**src/rtl/alu_arb_pkg.sv**
```systemverilog
// Shared types and constants for the two-requester ALU arbiter.
// Used by alu_arbiter, alu_arb_rr2 and their benches.
package alu_arb_pkg;

  localparam int unsigned SELOP_W = 3;
  localparam int unsigned SHAMT_W = 2;
  localparam int unsigned FLAG_W  = 4;

  typedef enum logic [1:0] {
    ST_IDLE = 2'd0,
    ST_EXEC = 2'd1,
    ST_RESP = 2'd2
  } state_t;

  // Bit positions inside rsp_flags = {C,N,P,Z}
  localparam int unsigned FLG_C = 3;
  localparam int unsigned FLG_N = 2;
  localparam int unsigned FLG_P = 1;
  localparam int unsigned FLG_Z = 0;

  localparam logic [SELOP_W-1:0] OP_ADD = 3'd0;
  localparam logic [SELOP_W-1:0] OP_SUB = 3'd1;
  localparam logic [SELOP_W-1:0] OP_AND = 3'd2;
  localparam logic [SELOP_W-1:0] OP_OR  = 3'd3;
  localparam logic [SELOP_W-1:0] OP_XOR = 3'd4;
  localparam logic [SELOP_W-1:0] OP_NOT = 3'd5;
  localparam logic [SELOP_W-1:0] OP_SHL = 3'd6;
  localparam logic [SELOP_W-1:0] OP_SHR = 3'd7;

  typedef struct packed {
    logic [SELOP_W-1:0] selop;
    logic [SHAMT_W-1:0] shamt;
  } alu_op_t;

endpackage

```
**src/rtl/alu_arb_rr2.sv**
```systemverilog
// Two-way grant logic: round-robin on a last_grant register, or fixed
// priority to requester 0 when ALU_ARB_FIXED_PRIO_EN is defined.
module alu_arb_rr2 (
`ifndef ALU_ARB_FIXED_PRIO_EN
  input  logic       clk,
  input  logic       rst,
  input  logic       i_accept,
`endif
  input  logic [1:0] i_req,
  output logic       o_gnt_id_c,
  output logic       o_gnt_vld_c
);

  assign o_gnt_vld_c = |i_req;

`ifdef ALU_ARB_FIXED_PRIO_EN
  assign o_gnt_id_c = ~i_req[0];
`else
  logic r_last;

  // Reset to 1 so requester 0 wins the first contended round
  always_ff @(posedge clk) begin
    if (!rst) begin
      r_last <= 1'b1;
    end else if (i_accept) begin
      r_last <= o_gnt_id_c;
    end
  end

  assign o_gnt_id_c = (&i_req) ? ~r_last : i_req[1];
`endif

endmodule

```
**src/rtl/alu_arbiter.sv**
```systemverilog
// Shares one external ALU between two valid/ready requesters with an
// IDLE->EXEC->RESP sequencer. Macro ALU_ARB_FIXED_PRIO_EN selects fixed priority.
module alu_arbiter
  import alu_arb_pkg::*;
#(
  parameter int unsigned MAX_WIDTH = 8
) (
  input  logic                 clk,
  input  logic                 rst,
  input  logic                 req0_valid,
  output logic                 req0_ready,
  input  logic [MAX_WIDTH-1:0] req0_a,
  input  logic [MAX_WIDTH-1:0] req0_b,
  input  logic [SELOP_W-1:0]   req0_selop,
  input  logic [SHAMT_W-1:0]   req0_shamt,
  input  logic                 req0_setf,
  input  logic                 req1_valid,
  output logic                 req1_ready,
  input  logic [MAX_WIDTH-1:0] req1_a,
  input  logic [MAX_WIDTH-1:0] req1_b,
  input  logic [SELOP_W-1:0]   req1_selop,
  input  logic [SHAMT_W-1:0]   req1_shamt,
  input  logic                 req1_setf,
  output logic                 rsp_valid,
  input  logic                 rsp_ready,
  output logic                 rsp_id,
  output logic [MAX_WIDTH-1:0] rsp_data,
  output logic [FLAG_W-1:0]    rsp_flags,
  output logic [MAX_WIDTH-1:0] alu_busA,
  output logic [MAX_WIDTH-1:0] alu_busB,
  output logic [SELOP_W-1:0]   alu_selop,
  output logic [SHAMT_W-1:0]   alu_shamt,
  output logic                 alu_enaf,
  input  logic [MAX_WIDTH-1:0] alu_busC,
  input  logic                 alu_C,
  input  logic                 alu_N,
  input  logic                 alu_P,
  input  logic                 alu_Z
);

  state_t               r_state;
  logic [MAX_WIDTH-1:0] r_a;
  logic [MAX_WIDTH-1:0] r_b;
  alu_op_t              r_op;
  logic                 r_id;
  logic                 r_enaf;
  logic                 r_rsp_valid;
  logic [MAX_WIDTH-1:0] r_rsp_data;

  logic                 w_idle;
  logic                 w_gnt_id;
  logic                 w_gnt_vld;
  logic                 w_accept;
  logic [MAX_WIDTH-1:0] w_a;
  logic [MAX_WIDTH-1:0] w_b;
  alu_op_t              w_op;
  logic                 w_setf;

  // Ready is suppressed while reset is asserted even though state reads IDLE
  assign w_idle   = rst && (r_state == ST_IDLE);
  assign w_accept = w_idle && w_gnt_vld;

  alu_arb_rr2 u_rr2 (
`ifndef ALU_ARB_FIXED_PRIO_EN
    .clk         (clk),
    .rst         (rst),
    .i_accept    (w_accept),
`endif
    .i_req       ({req1_valid, req0_valid}),
    .o_gnt_id_c  (w_gnt_id),
    .o_gnt_vld_c (w_gnt_vld)
  );

  assign req0_ready = w_accept && !w_gnt_id;
  assign req1_ready = w_accept && w_gnt_id;

  assign w_a    = w_gnt_id ? req1_a : req0_a;
  assign w_b    = w_gnt_id ? req1_b : req0_b;
  assign w_op   = w_gnt_id ? alu_op_t'{selop: req1_selop, shamt: req1_shamt}
                           : alu_op_t'{selop: req0_selop, shamt: req0_shamt};
  assign w_setf = w_gnt_id ? req1_setf : req0_setf;

  // Sequencer; operand registers drive the ALU directly and hold between ops
  always_ff @(posedge clk) begin
    if (!rst) begin
      r_state     <= ST_IDLE;
      r_a         <= '0;
      r_b         <= '0;
      r_op        <= '0;
      r_id        <= 1'b0;
      r_enaf      <= 1'b0;
      r_rsp_valid <= 1'b0;
      r_rsp_data  <= '0;
    end else begin
      case (r_state)
        ST_IDLE: begin
          if (w_accept) begin
            r_a     <= w_a;
            r_b     <= w_b;
            r_op    <= w_op;
            r_id    <= w_gnt_id;
            r_enaf  <= w_setf;
            r_state <= ST_EXEC;
          end
        end
        ST_EXEC: begin
          r_rsp_data  <= alu_busC;
          r_enaf      <= 1'b0;
          r_rsp_valid <= 1'b1;
          r_state     <= ST_RESP;
        end
        ST_RESP: begin
          if (rsp_ready) begin
            r_rsp_valid <= 1'b0;
            r_state     <= ST_IDLE;
          end
        end
        default: begin
          r_state <= ST_IDLE;
        end
      endcase
    end
  end

  assign alu_busA  = r_a;
  assign alu_busB  = r_b;
  assign alu_selop = r_op.selop;
  assign alu_shamt = r_op.shamt;
  assign alu_enaf  = r_enaf;

  assign rsp_valid = r_rsp_valid;
  assign rsp_id    = r_id;
  assign rsp_data  = r_rsp_data;

  // Flags come live from the ALU flag register; they only move while enaf=1
  assign rsp_flags[FLG_C] = alu_C;
  assign rsp_flags[FLG_N] = alu_N;
  assign rsp_flags[FLG_P] = alu_P;
  assign rsp_flags[FLG_Z] = alu_Z;

endmodule

```
**config.mk**
```make
export PLATFORM = asap7
export DESIGN_NAME = alu_arbiter
export DESIGN_NICKNAME = d
export VERILOG_FILES = /design/src/rtl/alu_arb_pkg.sv /design/src/rtl/alu_arb_rr2.sv /design/src/rtl/alu_arbiter.sv
export SDC_FILE = /design/constraint.sdc
export NUM_CORES = 1
export LEC_CHECK = 0
export ABC_AREA = 1
export BUFFER_PORTS_ARGS = -buffer_cell BUFx2_ASAP7_75t_R
export CAP_MARGIN = 30
export CORE_UTILIZATION = 44
export CORNER = TC
export DETAILED_ROUTE_END_ITERATION = 10
export GPL_ROUTABILITY_DRIVEN = 0
export GPL_TIMING_DRIVEN = 1
export HOLD_SLACK_MARGIN = 10.0
export PLACE_DENSITY = 0.86
export SLEW_MARGIN = 20
export SYNTH_ARGS = -nofsm -noshare
export SYNTH_HDL_FRONTEND = slang
export SYNTH_SLANG_ARGS = --single-unit
```
**constraint.sdc**
```tcl
# times in ps, capacitances in fF
create_clock -name clk -period 220 [get_ports clk]
set_input_delay 66 -clock clk [delete_from_list [all_inputs] [get_ports clk]]
set_output_delay 66 -clock clk [all_outputs]
set_load 1 [all_outputs]
```
==> impl_metrics.ini, run 1 <==
[yosys]
synth.area.top_cells = DFFHQNx1 36%, AOI21x1 9.9%, INVx1 9.2%
synth_area_um2 = 28.4
ys_seq_elements = 35
synthTopCellsByCount = 60 x INVx1, 35 x DFFHQNx1, 25 x NOR2x1
synthesis.nets = 314
synth_compound_area_share_pct = 26.3
synth_top_area_share_pct = 35.9
synthXorXnorAreaFrac_pct = 0
synthAdderAreaFrac_pct = 0
yosysMostFrequentCell = INVx1
ys_async_sr_fraction_pct = 0
ys.flop_type = DFFHQNx1
ys_warn_count = 1
ys_types = 20
synth_seq_area_share_pct = 35.9
syn-instance-count = 253
synth_area_leader_cell = DFFHQNx1
synth_area_per_cell_um2 = 0.112
synth_comb_area_leader = compound AO/OA/AOI/OAI gates
synthSimpleGateAreaFrac_pct = 23.6

[global_routing]
first_global_vias = 2334
grt.total_usage_pct = 7.54
overflow = 0
grt_max_degree = 43
grt_pass1_wl_um = 971

[timing]
finalClockSkew_ps = 3.45
final.setup.tns_ps = -172
fmax_mhz = 3730
rsz0062_at_grt = yes
worst_pin_slew_ps = 77.2
relSlewSlack_pct = 75.9
period_share_pct = 122
setup_viol = 14
worst_slack_ps = -48.4
finalMaxSlewViolations = 0
final_hold_viol_count = 0
post-route-min-period_ps = 268

[finish]
final_nets = 416
fin_cells = 414
drive_above_1_share_pct = 45.2
final_cell_area_um2 = 38.7
utilization_pct = 61.8
syn_to_final_growth_pct = 36.0
antenna_cells = 0

[floorplan]
rows = 29
core_area_um2 = 62.6
initial_core_util_pct = 45.4
die_w_um = 10.0
io_pins = 99
die_area_um2 = 101
die_h_um = 10.0

[power_and_ir_drop]
power_uw = 502
p_switching_uw = 142
peakVddDrop_uv = 3280
p_comb_share_pct = 28.7
leakage_uw = 0.0348
pwr-share-seq_pct = 42.6
netSwitchingFraction_pct = 28.3
cellPowerDensity_nw_per_um2 = 13000
clock_power_share_pct = 28.7
internal_power_uw = 360

[clock_tree]
insertion_delay_ps = 51
clock-sinks = 35
cts_buffers = 5
cts_buffer_depth = 2
cts_root_buf = BUFx2
htreeDepth = 2
hold_buffers = 0
clkTransAtPathRegs_ps = 35
cts_tree = built

[run_status]
failed_checks = negative setup slack
status = finished, violations left

[setup_path]
cp_max_fo = 3
worstPathCellList = NAND2x1 -> NOR2x2 -> AND2x2 -> BUFx2
path_delay_family = simple AND/OR/NAND/NOR gates
cp.buffers_inverters = 1
cp_slowest_cell = DFFHQNx1
cp.required_ps = 154
r2r_slack_ps = -9
worstPathArrival_ps = 202
cp-start-kind = register
path_class = register to output pin
end_kind = output pin
slowest_delay_ps = 62

[detailed_routing]
detail_route.wl_per_cell_um = 1.38
drtPass1Iterations = 3
drt_iter0_markers = 28
via_count = 2220
antenna_left = 0
drc = 0
vias_per_cell = 5.36
routed_wirelength_um = 572

[run]
drv_cap = 0

[placed_design]
placed_area_um2 = 37.5
placed_cells = 405
dpl.hpwl_um = 472
numPortBuffers = 90

[hold_path]
worstHoldPathType = primary input to register
## metal layers
metal	wire length, um	part of all wire [%]	vias to the layer above	global-route usage [%]
M6	0	0	0	0.131
M2	202	35	1081	14.6
M3	247	43	127	14.0
M7	0	0	-	0
M1	-	-	957	-
M5	43	7.5	2	3.62
M4	77	13	53	4.90
## through the flow
step | hold WS [ps] | worst slack (ps)
5_1_grt | 26.0 | -58.3
4_1_cts | 28.6 | -50.8
6_report | 31.1 | -48.4
3_3_place_gp | 58.1 | -21.8
3_5_place_dp | 58.8 | -25.2
2_1_floorplan | 57.0 | 3.01
## power groups by stage
stage          clock network [uW]  registers, uW  logic (uW)
2_1_floorplan                   0            222        94.4
3_3_place_gp                    0            222         142
3_5_place_dp                    0            222         144
4_1_cts                       147            214         146
5_1_grt                       152            214         153
6_report                      144            214         144
## path summary, 6_finish.rpt
| check | end | cells past startpoint | start |
|---|---|---|---|
| worst max-delay path | req1_ready | 4 | r_state[1] |
| worst min-delay path | rsp_data[6] | 2 | alu_busC[6] |
| worst max register to register | alu_busB[4] | 6 | u_rr2.r_last |
| worst min register to register | rsp_id | 1 | rsp_id |
## final cells by class
class                      instances  area, um^2
tap                               58        1.69
clock buffer                       8       0.977
inverter                          61        2.70
timing repair buffer             111        8.91
sequential                        35        10.2
fill                             356        23.9
multi-input combinational        141        14.2
## registers in the layout, indices dropped and copies added (netlist names)
name,cells
rsp_valid,1
r_state,2
alu_busB,8
u_rr2.r_last,1
alu_busA,8
rsp_data,8
alu_enaf,1
rsp_id,1
alu_shamt,2
alu_selop,3
## worst register-to-register path, stage by stage, from the launching register on
cell      delay, ps
DFFHQNx1         63
INVx1            13
AOI21x1          22
BUFx8            42
AND2x2           52
OAI21x1          11
AOI21x1          14
## timing repair
action	CTS	global route
gates resized for setup	2	0
setup buffers	1	0
endpoints found under the setup margin	6	22
## logic make-up (layout without fill, tap and decap cells)
| family | count (synthesis) | in the layout |
|---|---|---|
| buf+inv | 77 | 180 |
| flops | 35 | 35 |
| simple gates | 75 | 75 |
| compound gates | 66 | 66 |
## cells in the final DEF, fill, tap and decap left out, drive strengths merged
cell	n
OR3	2
NOR2	26
NOR3	1
BUF	119
AOI211	1
AND3	1
OA21	17
AOI21	24
NAND2	23
AND2	22
AO21	1
INV	61
DFFHQN	35
OAI21	22
OA211	1
Note: power is estimated with default switching activity, not from simulation.
==> inputs of run 2 (changes only) <==
ABC_AREA = unset   (was 1)
CORE_UTILIZATION = 42   (was 44)
PLACE_DENSITY = 0.85   (was 0.86)
==> run 2 against run 1 <==
The run still ends with negative setup slack unresolved. First-iteration DRC count is 46% higher. Maximum frequency is 6.4% lower. Cell count is 12% lower. Die area fell by 6.6%. Final area decreased by 9.7%. Critical path type unchanged. Critical endpoint is now req0_ready. Largest power group unchanged.
==> impl_metrics.ini, run 2 <==
[run_status]
status = finished, violations left
failed_checks = negative setup slack

[global_routing]
first_global_vias = 2081
overflow = 0
grt.total_usage_pct = 7.49
grt_max_degree = 34
grt_pass1_wl_um = 920

[yosys]
ys_seq_elements = 35
synthTopCellsByCount = 44 x OA21x2, 36 x INVx1, 35 x DFFHQNx1
synth.area.top_cells = DFFHQNx1 41%, OA21x2 18%, AO21x1 11%
ys_types = 18
ys.flop_type = DFFHQNx1
synth_area_per_cell_um2 = 0.120
synthesis.nets = 269
syn-instance-count = 208
yosysMostFrequentCell = OA21x2
synth_seq_area_share_pct = 41.0
synth_area_um2 = 24.9
ys_warn_count = 1
ys_async_sr_fraction_pct = 0
synth_area_leader_cell = DFFHQNx1
synth_top_area_share_pct = 41.0

[run]
drv_cap = 0

[setup_path]
r2r_cells = 8
cp_max_fo = 3
worstPathCellList = OA211x2 -> NAND2x2 -> INVx3 -> AND2x4 -> BUFx6f
path_delay_family = flip-flops
cp.required_ps = 154
crit_cells = 5
end_kind = output pin
cp-start-kind = register
r2r_slack_ps = -17
cp.buffers_inverters = 2
cp_slowest_cell = DFFHQNx1
path_class = register to output pin
worstPathArrival_ps = 221
slowest_delay_ps = 60

[floorplan]
die_h_um = 9.70
rows = 28
die_area_um2 = 94.0
initial_core_util_pct = 42.9
core_area_um2 = 58.0
io_pins = 99
die_w_um = 9.70

[timing]
rsz0062_at_grt = yes
final_hold_viol_count = 0
finalClockSkew_ps = 4.71
finalMaxSlewViolations = 0
period_share_pct = 130
relSlewSlack_pct = 75.9
worst_slack_ps = -66.7
fmax_mhz = 3490
worst_pin_slew_ps = 77.3
setup_viol = 17
post-route-min-period_ps = 287

[clock_tree]
cts_buffers = 5
cts_buffer_depth = 2
cts_tree = built
hold_buffers = 0
clkTransAtPathRegs_ps = 35
clock-sinks = 35
cts_root_buf = BUFx2
htreeDepth = 2
insertion_delay_ps = 52

[power_and_ir_drop]
peakVddDrop_uv = 3330
power_uw = 509
cellPowerDensity_nw_per_um2 = 14600
leakage_uw = 0.0338

[finish]
drive_above_1_share_pct = 63.8
layout_common_cells = 93 x BUFx2, 44 x OA21x2, 36 x INVx1
fin_cells = 363
final_cell_area_um2 = 34.9
antenna_cells = 0
final_common_cell = BUFx2
syn_to_final_growth_pct = 40.2
final_nets = 367
utilization_pct = 60.2

[detailed_routing]
m3WireLength_um = 241
drc = 0
antenna_left = 0
routed_wirelength_um = 558
vias_per_cell = 5.70
routedLengthm2_um = 198
m4_wirelength_um = 78
via_count = 2069
detail_route.wl_per_cell_um = 1.54
drt_iter0_markers = 41
drtPass1Iterations = 3

[placed_design]
dpl.hpwl_um = 420
placed_cells = 351
place_ws_ps = -40.0
placed_area_um2 = 33.0
numPortBuffers = 90

[hold_path]
worstHoldPathType = primary input to register
hold_depth = 3
-- run 2: cell count changes in the layout (fill, tap and decap cells not counted), moves of 2 or more --
| cell | previous run | this run |
|---|---|---|
| OA21x2 | 17 | 44 |
| OAI21x1 | 22 | 2 |
| AOI21x1 | 24 | 1 |
| NAND2x1 | 23 | 1 |
| AO21x1 | 1 | 32 |
| BUFx3 | 14 | 12 |
| OA211x2 | 1 | 10 |
| NOR2x1 | 25 | 1 |
| INVx1 | 60 | 36 |
| AND2x4 | 0 | 2 |
-- run 2: path summary, 6_finish.rpt --
| path | from | end |
|---|---|---|
| setup / recovery | r_state[1] | req0_ready |
| hold / removal | rsp_ready | r_state[1] |
| setup reg to reg | r_state[1] | u_rr2.r_last |
| hold reg to reg | alu_enaf | alu_enaf |
-- run 2: logic make-up (layout without fill, tap and decap cells) --
group	Yosys count	in the layout	synth area share, %
and+or+nand+nor	29	29	10.4
AOI/OAI and AO/OA	91	91	36.7
DFF	35	35	41.0
buffers and inverters	53	152	11.9
-- run 2: layout make-up --
cell class              count  area, um^2
clock buffers               8       0.977
well taps                  56        1.63
inverters                  37        1.65
repair buffers            107        8.60
multi-input cells         120        11.8
flip-flops and latches     35        10.2
fillers                   323        23.1
-- run 2: through the flow --
step,setup TNS [ps],hold WS [ps]
finish,-345,37.2
global route,-510,32.7
CTS,-362,35.0
detailed placement,-665,66.0
global placement,-640,66.8
floorplan,-36.3,62.3
-- run 2: tightest hold or removal path, stage by stage --
cell,delay [ps]
BUFx2,15
OR3x1,17
AOI21x1,9
-- run 2: timing repair --
action | CTS | global route
setup buffers | 3 | 2
gates cloned | 1 | 0
pin swaps | 3 | 1
resized for setup | 15 | 0
endpoints found under the setup margin | 23 | 26
-- run 2: power by group --
| group | switching [uW] | internal (uW) | leakage, uW |
|---|---|---|---|
| registers | 6.06 | 213 | 0.00787 |
| logic | 59.4 | 87.1 | 0.0247 |
| clock network | 63.7 | 80.0 | 0.00126 |
| total | 129 | 380 | 0.0338 |
-- run 2: routing by layer --
layer | vias up | track usage, % | share of wire (%)
M7 | - | 0 | 0
M4 | 57 | 5.23 | 14
M3 | 142 | 14.0 | 43
M2 | 998 | 14.3 | 35
M1 | 872 | - | -
M5 | 0 | 3.39 | 7.2
M6 | 0 | 0 | 0
